==> src/rtl/blink_sequencer.sv <==
// blink_sequencer: drives one LED through a commanded blink pattern.
// A command carries an on-time, an off-time (both in prescaler ticks) and a
// pulse count. The block runs ON/OFF pulses, then an optional forced-dark
// GAP, then returns to IDLE with a one-cycle done_o pulse.
// Optional feature: define BLINK_SEQ_ABORT_EN to add an abort_i input that
// cancels a running pattern without a done_o pulse.

module blink_sequencer #(
  parameter int unsigned PrescaleValue = 100,
  parameter int unsigned CountWidth    = 8,
  parameter int unsigned RepeatWidth   = 4,
  parameter int unsigned GapTicks      = 4
) (
  input  logic                   clk_i,
  input  logic                   rst_ni,
  input  logic                   cmd_valid_i,
  output logic                   cmd_ready_o,
  input  logic [CountWidth-1:0]  cmd_on_ticks_i,
  input  logic [CountWidth-1:0]  cmd_off_ticks_i,
  input  logic [RepeatWidth-1:0] cmd_repeat_i,
`ifdef BLINK_SEQ_ABORT_EN
  input  logic                   abort_i,
`endif
  output logic                   busy_o,
  output logic                   done_o,
  output logic                   led_o
);

  // Prescaler width; a prescale of 1 still needs a one-bit register.
  localparam int unsigned PreW = (PrescaleValue > 1) ? $clog2(PrescaleValue) : 1;

  // The phase tick counter must hold both the command fields and the gap length.
  localparam int unsigned GapW  = (GapTicks > 0) ? $clog2(GapTicks + 1) : 1;
  localparam int unsigned TickW = (CountWidth > GapW) ? CountWidth : GapW;

  localparam logic [PreW-1:0]  PreLast = PreW'(PrescaleValue - 1);
  localparam logic [TickW-1:0] GapLen  = TickW'(GapTicks);

  typedef enum logic [1:0] {
    IDLE = 2'd0,
    ON   = 2'd1,
    OFF  = 2'd2,
    GAP  = 2'd3
  } state_e;

  state_e                 state_q;
  state_e                 state_d;
  logic                   done_q;
  logic                   done_d;

  logic [PreW-1:0]        presc_q;
  logic [TickW-1:0]       tick_cnt_q;
  logic [RepeatWidth-1:0] pulse_cnt_q;

  logic [CountWidth-1:0]  on_q;
  logic [CountWidth-1:0]  off_q;
  logic [RepeatWidth-1:0] rep_q;

  logic                   accept;
  logic                   degenerate;
  logic                   tick;
  logic [TickW-1:0]       phase_len;
  logic                   phase_last;
  logic                   last_pulse;
  logic                   abort_hit;

  assign accept     = cmd_valid_i && (state_q == IDLE);
  assign degenerate = (cmd_on_ticks_i == '0) || (cmd_repeat_i == '0);
  assign tick       = (state_q != IDLE) && (presc_q == PreLast);
  assign last_pulse = (pulse_cnt_q == (rep_q - RepeatWidth'(1)));
  assign phase_last = (tick_cnt_q == (phase_len - TickW'(1)));

`ifdef BLINK_SEQ_ABORT_EN
  assign abort_hit = abort_i && (state_q != IDLE);
`else
  assign abort_hit = 1'b0;
`endif

  assign cmd_ready_o = (state_q == IDLE);
  assign busy_o      = (state_q != IDLE);
  assign led_o       = (state_q == ON);
  assign done_o      = done_q;

  // Length of the current phase in ticks; a zero off-time is stretched to one
  // tick so consecutive pulses never merge into one long pulse.
  always_comb begin
    phase_len = '0;
    case (state_q)
      ON:      phase_len = TickW'(on_q);
      OFF:     phase_len = (off_q == '0) ? TickW'(1) : TickW'(off_q);
      GAP:     phase_len = GapLen;
      default: phase_len = '0;
    endcase
  end

  // Next-state and completion logic; abort overrides any phase transition.
  always_comb begin
    state_d = state_q;
    done_d  = 1'b0;
    case (state_q)
      IDLE: begin
        if (accept) begin
          if (degenerate) begin
            done_d = 1'b1;
          end else begin
            state_d = ON;
          end
        end
      end
      ON: begin
        if (tick && phase_last) begin
          state_d = OFF;
        end
      end
      OFF: begin
        if (tick && phase_last) begin
          if (!last_pulse) begin
            state_d = ON;
          end else if (GapTicks > 0) begin
            state_d = GAP;
          end else begin
            state_d = IDLE;
            done_d  = 1'b1;
          end
        end
      end
      GAP: begin
        if (tick && phase_last) begin
          state_d = IDLE;
          done_d  = 1'b1;
        end
      end
      default: begin
        state_d = IDLE;
      end
    endcase
    if (abort_hit) begin
      state_d = IDLE;
      done_d  = 1'b0;
    end
  end

  // State register and registered completion pulse.
  always_ff @(posedge clk_i or negedge rst_ni) begin
    if (!rst_ni) begin
      state_q <= IDLE;
      done_q  <= 1'b0;
    end else begin
      state_q <= state_d;
      done_q  <= done_d;
    end
  end

  // Capture the command fields when a command is accepted.
  always_ff @(posedge clk_i or negedge rst_ni) begin
    if (!rst_ni) begin
      on_q  <= '0;
      off_q <= '0;
      rep_q <= '0;
    end else if (accept) begin
      on_q  <= cmd_on_ticks_i;
      off_q <= cmd_off_ticks_i;
      rep_q <= cmd_repeat_i;
    end
  end

  // Prescaler: held at zero in IDLE so every pattern starts on a fresh tick.
  always_ff @(posedge clk_i or negedge rst_ni) begin
    if (!rst_ni) begin
      presc_q <= '0;
    end else if ((state_q == IDLE) || (state_d == IDLE) || tick) begin
      presc_q <= '0;
    end else begin
      presc_q <= presc_q + PreW'(1);
    end
  end

  // Ticks elapsed in the current phase; restarts on every phase change.
  always_ff @(posedge clk_i or negedge rst_ni) begin
    if (!rst_ni) begin
      tick_cnt_q <= '0;
    end else if ((state_q == IDLE) || (state_d != state_q)) begin
      tick_cnt_q <= '0;
    end else if (tick) begin
      tick_cnt_q <= tick_cnt_q + TickW'(1);
    end
  end

  // Completed OFF phases that lead into another pulse.
  always_ff @(posedge clk_i or negedge rst_ni) begin
    if (!rst_ni) begin
      pulse_cnt_q <= '0;
    end else if (state_d == IDLE) begin
      pulse_cnt_q <= '0;
    end else if ((state_q == OFF) && (state_d == ON)) begin
      pulse_cnt_q <= pulse_cnt_q + RepeatWidth'(1);
    end
  end

endmodule

==> config.mk <==
export PLATFORM = ihp-sg13g2
export DESIGN_NAME = blink_sequencer
export DESIGN_NICKNAME = d
export VERILOG_FILES = /design/src/rtl/blink_sequencer.sv
export SDC_FILE = /design/constraint.sdc
export NUM_CORES = 1
export LEC_CHECK = 0
export CORE_ASPECT_RATIO = 0.8
export CORE_MARGIN = 20
export CORE_UTILIZATION = 40
export CTS_BUF_LIST = sg13g2_buf_16
export CTS_CLUSTER_SIZE = 6
export DETAILED_ROUTE_END_ITERATION = 8
export DONT_BUFFER_PORTS = 1
export GPL_TIMING_DRIVEN = 0
export PLACE_DENSITY = 0.53
export REMOVE_ABC_BUFFERS = 1
export SETUP_SLACK_MARGIN = 0.02
export SLEW_MARGIN = 20
export SYNTH_ARGS = -nofsm -noshare
export SYNTH_HDL_FRONTEND = slang
export SYNTH_SLANG_ARGS = --single-unit
==> constraint.sdc <==
create_clock -name clk_i -period 2.4 [get_ports clk_i]
set_input_delay 0 -clock clk_i [delete_from_list [all_inputs] [get_ports clk_i]]
set_output_delay 0 -clock clk_i [all_outputs]
set_load 0.05 [all_outputs]
==> flow_metrics.tcl, run 1 <==
set metrics [dict create \
    hp-class "input pin to flop" \
    fillers 611 \
    ys_ff_latch 42 \
    startpoint "state_q[0]" \
    timing.critical_path.to "done_o" \
    gr-usage-metal2 0.1344 \
    power.density_nw_per_um2 329.9 \
    p_int_mw 1.506 \
    synth_area_um2 4492 \
    r2r_slack_ns 0.19 \
    track_usage 0.05586 \
    drt_pass1_iterations 4 \
    layout_commonest_cell "dfrbpq_1" \
    cts_made_buffers 9 \
    totalWireLength_um 8665 \
    die_h_um 134.8 \
    ys.warnings.count 1 \
    status "finished clean" \
    cts_tree "done" \
    dp_slack_ns 0.02984 \
    io_pins 27 \
    path_clk_slew_ns 0.02 \
    path_class "flop to flop" \
    clockBufferDepth 2 \
    synth_compound_area_frac 0.09082 \
    maxSlewHeadroom 0.8711 \
    setup_viol 0 \
    layout_setup_ws_ns 0.1928 \
    n_antenna_cell 0 \
    clock_skew_ns 0.002886 \
    start_util 0.4194 \
    antenna_found_initial 0 \
    hold_viol 0 \
    drv_fanout 0 \
    grt_first_pass_wirelength_um 13110 \
    switching_share 0.1400 \
    synth.area.mux_share 0.09694 \
    syn_to_final_growth_pct 18.21 \
    worstRegToRegCells 10 \
    switchingPower_mw 0.2452 \
    wl_metal2_um 4289 \
    r2r_start "state_q[0]" \
    grt_util_metal4 0.0006642 \
    setup_tns_ns 0 \
    wl_metal4_um 180 \
    ir_drop_uv 8098 \
    route.metal3.wl_um 4188 \
    regToRegEndpoint "done_o" \
    rows 24 \
    cts.sinks 42 \
    core-area_um2 10710 \
    num-nets-final 324 \
    synth.yosys.seq_area_share 0.4580 \
    grt_use_metal3 0.09402 \
    remaining_drc_errors 0 \
    fin_crit_ns 2.207 \
    arrival_ns 2.26 \
    synth_xor_xnor_area_share 0.05170 \
    synth_comb_area_leader "simple AND/OR/NAND/NOR gates" \
    drt-wirelength-per-cell_um 28.41 \
    ant_nets 0 \
    gp_congestion 0.5102 \
    grt.busiest_layer "Metal2" \
    fmax_mhz 453.1 \
    startpoint_type "flop" \
    insertion_delay_ns 0.16 \
    drive_gt1_frac 0.04918 \
    pwr-share-clk 0.447 \
    combPwrFrac 0.020 \
    tightest_slew_ns 0.3232 \
    worst_setup_path_end_kind "flop" \
    utilization 0.4958 \
    routed_via_density 6.544 \
    cts-root-buf "buf_16" \
    drv_slew 0 \
    maxCapViolCount 0 \
    worst-path-max-fanout 8 \
    syn_inst 257 \
    die-area_um2 21360 \
    synth_cell_type_count 31 \
    post-route-period-util 0.9197 \
    rsz0062_at_grt "false" \
    synth-simple-area-share 0.2581 \
    htree_levels 3 \
    syn_avg_cell_area_um2 17.48 \
    ys.flop_type "dfrbpq_1" \
    first_global_vias 2009 \
    taps 0 \
    drt-initial-drc-count 91 \
    die_w_um 158.5 \
    grt_max_degree 43 \
    power_leakage_nw 372.7 \
    required_ns 2.45 \
    mostFrequentLayoutCells "42 x dfrbpq_1, 24 x mux2_1, 22 x buf_1, 21 x dlygate4sd3_1, 18 x nor2_1" \
    vias 1996 \
    port_buffers 0 \
    dp_hpwl_um 5939 \
    grt.overflow.total 0 \
    p_seq_frac 0.533 \
]
==> how the worst min path moves through the flow <==
stage / start / endpoint / slack, ns / cells past startpoint
after CTS: cmd_valid_i / pulse_cnt_q[2] / 0.09 / 3
after detailed placement: rst_ni / tick_cnt_q[4] / 0.13 / 0
after floorplan: rst_ni / done_o / 0.1 / 0
after global placement: rst_ni / tick_cnt_q[5] / 0.13 / 0
final: cmd_valid_i / pulse_cnt_q[2] / 0.10 / 3
after global routing: cmd_valid_i / pulse_cnt_q[2] / 0.11 / 3
==> logic make-up after synthesis <==
kind of cell	Yosys count
buffers and inverters	22
XOR/XNOR	16
AND/OR/NAND/NOR	115
AO/OA/AOI/OAI	38
multiplexers	24
flip-flops	42
==> power groups by stage <==
stage / registers, mW / clock network, mW / logic [mW]
2_1_floorplan: 0.942 / 0 / 0.000670
3_3_place_gp: 0.942 / 0 / 0.00105
3_5_place_dp: 0.942 / 0 / 0.00104
4_1_cts: 0.936 / 0.795 / 0.0315
5_1_grt: 0.934 / 0.822 / 0.0368
6_report: 0.935 / 0.783 / 0.0343
==> synth_stat cells (8+ instances only) <==
library cell,n,area share
nand3_1,12,0.024
xnor2_1,8,0.026
nand3b_1,10,0.028
nor3_1,8,0.016
and4_1,9,0.029
mux2_1,24,0.097
a21oi_1,9,0.018
nand2b_1,10,0.020
nor2_1,18,0.029
dfrbpq_1,42,0.46
o21ai_1,10,0.020
inv_1,10,0.012
xor2_1,8,0.026
a21o_1,8,0.023
nand2_1,12,0.019
==> routing by layer <==
layer	up-vias	share of wire
Metal1	1055	-
Metal5	-	0.00069
Metal2	894	0.49
Metal4	2	0.021
Metal3	45	0.48
==> critical path, cell delays in order (launching register included) <==
cell and delay (ns):
dfrbpq_1 0.17, buf_1 0.16, buf_2 0.18, nor2b_2 0.34
a22oi_1 0.20, and4_1 0.18, mux2_1 0.15, a221oi_1 0.20
buf_1 0.20, and4_1 0.24, or2_1 0.09
==> flip-flops by register name (all words and copies together) (netlist names) <==
register and flops:
tick_cnt_q 8, done_o 1, on_q 8, pulse_cnt_q 4, off_q 8, rep_q 4, state_q 2, presc_q 7
==> area by class of cell <==
class	count	area, µm²	area share
timing repair buffer	45	520.7	0.09805
inverter	10	54.43	0.01025
clock buffer	9	408.2	0.07687
clock inverter	6	32.66	0.006150
multi-input combinational	193	2237	0.4213
sequential	42	2058	0.3874
==> what timing repair did <==
item	CTS	global route
hold buffers	21	0
setup buffers	1	0
gates resized for setup	0	3
setup endpoints to repair	1	13
pin swaps	1	0
endpoints found under the hold margin	62	0
==> through the flow <==
stage	std cells	instance area (µm²)	power, mW	hold slack, ns
2_1_floorplan	245	4347	0.9428	0.09701
3_3_place_gp	245	4347	0.9428	0.1297
3_5_place_dp	262	4471	0.9428	0.1283
4_1_cts	299	5262	1.762	0.09088
5_1_grt	305	5311	1.793	0.1080
6_report	305	5311	1.752	0.1038
Note: power is estimated with default switching activity, not from simulation.
==> inputs of run 2 (changes only) <==
- REMOVE_ABC_BUFFERS: 1 -> unset
==> run 2 against run 1 <==
Final cell count grew 2.6%; design area grew 2.2%; die area is the same; non-clock buffer count grew 8; combinational power shrank 3%; clock skew is essentially flat; via count grew 1.7%; first-iteration DRC count grew 9.9%; flip-flop and latch count is the same; utilization grew 1.1 points.
==> flow_metrics.tcl, run 2 (synthesized netlist as in run 1, its figures left out) <==
set metrics [dict create \
    cts-root-buf "buf_16" \
    drt-initial-drc-count 100 \
    n_antenna_cell 0 \
    die_h_um 134.8 \
    gr-usage-metal2 0.1253 \
    vias 2029 \
    routed_via_density 6.482 \
    fin_cells 313 \
    num-nets-final 332 \
    fmax_mhz 447.8 \
    r2r_slack_ns 0.17 \
    fillers 594 \
    ir_drop_uv 4011 \
    arrival_ns 2.28 \
    remaining_drc_errors 0 \
    grt_first_pass_wirelength_um 13050 \
    die_w_um 158.5 \
    rows 24 \
    fin_crit_ns 2.233 \
    top_regs "off_q x8, on_q x8, tick_cnt_q x8" \
    hold_viol 0 \
    utilization 0.5066 \
    worst_setup_path_end_kind "flop" \
    track_usage 0.05465 \
    port_buffers 0 \
    die-area_um2 21360 \
    taps 0 \
    start_util 0.4194 \
    regArea_um2 2058 \
    clock_skew_ns 0.002590 \
    drive_gt1_frac 0.06390 \
    core-area_um2 10710 \
    worst-path-max-fanout 8 \
    wl_metal4_um 55 \
    layout_commonest_cell "dfrbpq_1" \
    grt.busiest_layer "Metal2" \
    rsz0062_at_grt "false" \
    clockBufferDepth 2 \
    totalWireLength_um 8533 \
    hp-class "input pin to flop" \
    htree_levels 3 \
    setup_viol 0 \
    syn_to_final_growth_pct 20.80 \
    drt_pass1_iterations 4 \
    path_class "flop to flop" \
    grt_use_metal3 0.09690 \
    power_leakage_nw 367.7 \
    cts_tree "done" \
    placed_cells 267 \
    antenna_found_initial 0 \
    first_global_vias 2072 \
    synth_fp_nets 280 \
    required_ns 2.44 \
    grt.overflow.total 0 \
    post-route-period-util 0.9304 \
    ant_nets 0 \
    drv_fanout 0 \
    drt-wirelength-per-cell_um 27.26 \
    grt_util_metal4 0 \
    drv_slew 0 \
    whs_ns 0.08583 \
    insertion_delay_ns 0.16 \
    route.metal3.wl_um 4251 \
    gp_congestion 0.5092 \
    status "finished clean" \
    mostFrequentLayoutCells "42 x dfrbpq_1, 25 x buf_1, 24 x mux2_1, 21 x dlygate4sd3_1, 17 x nor2_1" \
    maxCapViolCount 0 \
    multi_input_comb_area_um2 2239 \
    io_pins 27 \
    maxSlewHeadroom 0.8572 \
    tightest_slew_ns 0.3580 \
    wl_metal2_um 4226 \
    startpoint_type "flop" \
    setup_tns_ns 0 \
    dp_hpwl_um 5987 \
    final_area_um2 5427 \
    grt_max_degree 43 \
    cts.sinks 42 \
    placed_cell_area_um2 4565 \
    path_clk_slew_ns 0.02 \
    power.density_nw_per_um2 322.7 \
    cts_made_buffers 9 \
]
-- run 2: worst paths after layout --
| path | from | end | cells after the start |
|---|---|---|---|
| min in group asynchronous | rst_ni | tick_cnt_q[5] | 2 |
| max reg2reg | state_q[0] | pulse_cnt_q[0] | 14 |
| min reg2reg | presc_q[0] | presc_q[0] | 1 |
| max in group asynchronous | rst_ni | on_q[0] | 4 |
| min | cmd_valid_i | state_q[0] | 3 |
| max | state_q[0] | pulse_cnt_q[0] | 14 |
-- run 2: layout make-up --
cell class,instances,share of cell area
multi-input combinational,193,0.4126
sequential,42,0.3791
timing repair buffer,41,0.09027
clock buffer,9,0.07523
buffer,12,0.02675
inverter,10,0.01003
clock inverter,6,0.006018
-- run 2: power by group --
part / switching (mW) / internal [mW]
combinational: 0.0131 / 0.0202
sequential: 0 / 0.935
clock: 0.231 / 0.552
total: 0.244 / 1.51
-- run 2: critical path, cell delays in order (launching register included) --
cell and delay, ns:
dfrbpq_1 0.20, buf_4 0.11, buf_1 0.16, buf_2 0.14, buf_1 0.18, a21o_1 0.19, nand3b_1 0.10, a21o_1 0.12
a21o_1 0.11, a221oi_1 0.12, buf_2 0.13, buf_2 0.10, buf_1 0.17, and4_1 0.21, o21ai_1 0.07
-- run 2: stage by stage --
| step | power (mW) | worst slack [ns] |
|---|---|---|
| 2_1_floorplan | 0.9428 | 0.6760 |
| 3_3_place_gp | 0.9428 | 0.3630 |
| 3_5_place_dp | 0.9427 | 0.04756 |
| 4_1_cts | 1.762 | 0.02419 |
| 5_1_grt | 1.791 | 0.05758 |
| 6_report | 1.751 | 0.1670 |
-- run 2: repair_timing --
item / in CTS / in global routing
setup buffers: 0 / 4
hold endpoints to repair: 62 / 0
hold buffers: 21 / 0
setup endpoints to repair: 0 / 6
resized for setup: 0 / 1
-- run 2: layer usage --
metal | vias to the layer above | part of all wire
Metal4 | 0 | 0.0064
Metal5 | - | 0
Metal1 | 1076 | -
Metal3 | 18 | 0.50
Metal2 | 935 | 0.50
==> inputs of run 3 (changes only) <==
--- a/constraint.sdc
+++ b/constraint.sdc
@@ -3,2 +3,2 @@
 set_output_delay 0 -clock clk_i [all_outputs]
-set_load 0.05 [all_outputs]
+set_load 0.1 [all_outputs]
==> run 3 against run 2 <==
Combinational power is essentially flat; flip-flop and latch count is the same; setup slack gained 0.0052 ns; highest routed layer unchanged; largest cell class unchanged.
==> flow_metrics.tcl, run 3 (synthesized netlist as in run 1, its figures left out) <==
set metrics [dict create \
    die_w_um 158.5 \
    p_int_mw 1.506 \
    maxCapViolCount 0 \
    path_buf_inv 5 \
    combPwrFrac 0.019 \
    crit_path_cell_trace "buf_16 -> buf_2 -> nor2b_2 -> a22oi_1 -> and4_1 -> buf_4 -> mux2_1 -> a221oi_1 -> buf_2 -> buf_2 -> and4_1 -> o21ai_1" \
    placed_cells 267 \
    worst_path_max_delay_cell "nor2b_2" \
    drt-wirelength-per-cell_um 27.42 \
    die-area_um2 21360 \
    post-route-period-util 0.9283 \
    wl_metal2_um 4212 \
    vias 2024 \
    maxSlewHeadroom 0.7788 \
    fmax_mhz 448.9 \
    clock_skew_ns 0.002675 \
    status "finished clean" \
    first_global_vias 2078 \
    setup_viol 0 \
    startpoint_type "flop" \
    switchingPower_mw 0.2434 \
    fin_crit_ns 2.228 \
    layout_setup_ws_ns 0.1721 \
    tightest_slew_ns 0.5546 \
    htree_levels 3 \
    required_ns 2.44 \
    die_h_um 134.8 \
    track_usage 0.05498 \
    drive_gt1_frac 0.06731 \
    rows 24 \
    fin_cells 312 \
    remaining_drc_errors 0 \
    num-nets-final 331 \
    cp_slowest_stage_delay_ns 0.41 \
    mostFrequentLayoutCells "42 x dfrbpq_1, 24 x mux2_1, 22 x buf_1, 21 x dlygate4sd3_1, 18 x nor2_1" \
    cts_tree "done" \
    dp_hpwl_um 5987 \
    hold_viol 0 \
    drt-initial-drc-count 88 \
    utilization 0.5059 \
    n_antenna_cell 0 \
    cpLargestDelayFamily "simple AND/OR/NAND/NOR gates" \
    fillers 596 \
    p_seq_frac 0.534 \
    cts.sinks 42 \
    syn_to_final_growth_pct 20.64 \
    path_class "flop to flop" \
    hp-class "input pin to flop" \
    final_area_um2 5420 \
    cts_made_buffers 9 \
    top_regs "off_q x8, on_q x8, tick_cnt_q x8" \
    routed_via_density 6.487 \
    ant_nets 0 \
    r2r_start "state_q[1]" \
    grt_first_pass_wirelength_um 13140 \
    antenna_found_initial 0 \
    critPathMostFrequentCell "buf_2" \
    gp_congestion 0.5092 \
    drv_slew 0 \
    io_pins 27 \
    path_clk_slew_ns 0.02 \
    arrival_ns 2.27 \
    route.metal3.wl_um 4251 \
    hold_path_depth 3 \
    grt_max_degree 43 \
    switching_share 0.1391 \
    worstRegToRegCells 12 \
    regToRegEndpoint "pulse_cnt_q[0]" \
    power.density_nw_per_um2 322.9 \
    whs_endpoint "done_o" \
    rsz0062_at_grt "false" \
    hold_start "cmd_valid_i" \
    dp_slack_ns -0.1369 \
    pwr-share-clk 0.447 \
    r2r_slack_ns 0.17 \
    synth_fp_nets 280 \
    worst-path-max-fanout 8 \
    whs_ns 0.08840 \
    placed_cell_area_um2 4565 \
    cts-root-buf "buf_16" \
    port_buffers 0 \
    totalWireLength_um 8555 \
    power_leakage_nw 368.0 \
    layout_commonest_cell "dfrbpq_1" \
    taps 0 \
    core-area_um2 10710 \
    worst_setup_path_end_kind "flop" \
    wl_metal4_um 91 \
    drt_pass1_iterations 4 \
    insertion_delay_ns 0.16 \
    clockBufferDepth 2 \
    grt.overflow.total 0 \
    ir_drop_uv 4009 \
    drv_fanout 0 \
    start_util 0.4194 \
]
run 3: changes by cell type in the layout (fill, tap and decap cells not counted):
cell | before | now
nor2_1 | 17 | 18
buf_2 | 4 | 6
buf_1 | 25 | 22
nor2_2 | 1 | 0
run 3: what timing repair did:
| action | in CTS | in global routing |
|---|---|---|
| hold buffers | 21 | 0 |
| pin swaps | 2 | 3 |
| cloned | 0 | 0 |
| resized for setup | 0 | 3 |
| setup buffers | 2 | 2 |
| endpoints found under the hold margin | 62 | 0 |
| endpoints found under the setup margin | 13 | 14 |
run 3: area by class of cell:
type	count	area [µm²]	share of cell area
clock inverter	6	32.66	0.006026
sequential	42	2058	0.3796
multi-input combinational	193	2235	0.4125
clock buffer	9	408.2	0.07533
timing repair buffer	41	493.5	0.09106
inverter	10	54.43	0.01004
buffer	11	137.9	0.02544
run 3: worst max path at each step:
| stage | endpoint | depth (start not counted) | startpoint |
|---|---|---|---|
| after detailed placement | pulse_cnt_q[0] | 12 | state_q[1] |
| after CTS | pulse_cnt_q[0] | 12 | state_q[1] |
| after floorplan | pulse_cnt_q[0] | 10 | state_q[1] |
| after global placement | pulse_cnt_q[0] | 10 | state_q[1] |
| after global routing | pulse_cnt_q[0] | 12 | state_q[1] |
| final | pulse_cnt_q[0] | 12 | state_q[1] |
run 3: worst register-to-register path: stages, from the launching register on:
cell and delay (ns):
dfrbpq_1 0.20, buf_16 0.09, buf_2 0.11, nor2b_2 0.41
a22oi_1 0.22, and4_1 0.12, buf_4 0.08, mux2_1 0.13
a221oi_1 0.23, buf_2 0.14, buf_2 0.12, and4_1 0.19
o21ai_1 0.07
run 3: routing by layer:
layer,global-route usage,vias to the layer above,part of all wire
Metal1,-,1074,-
Metal2,0.1269,927,0.49
Metal3,0.09690,23,0.50
Metal4,0,0,0.011
Metal5,0,-,0
run 3: power groups by stage:
stage	clock (mW)	combinational, mW	sequential (mW)
after floorplan	0	0.000674	0.942
after global routing	0.821	0.0362	0.934
after CTS	0.795	0.0311	0.936
final	0.782	0.0334	0.935
after detailed placement	0	0.00105	0.942
after global placement	0	0.00106	0.942
run 3: per-stage QoR:
step                total power [mW]  TNS [ns]
floorplan                     0.9428         0
global placement              0.9428         0
detailed placement            0.9427   -0.6640
CTS                            1.762         0
global route                   1.791         0
finish                         1.750         0
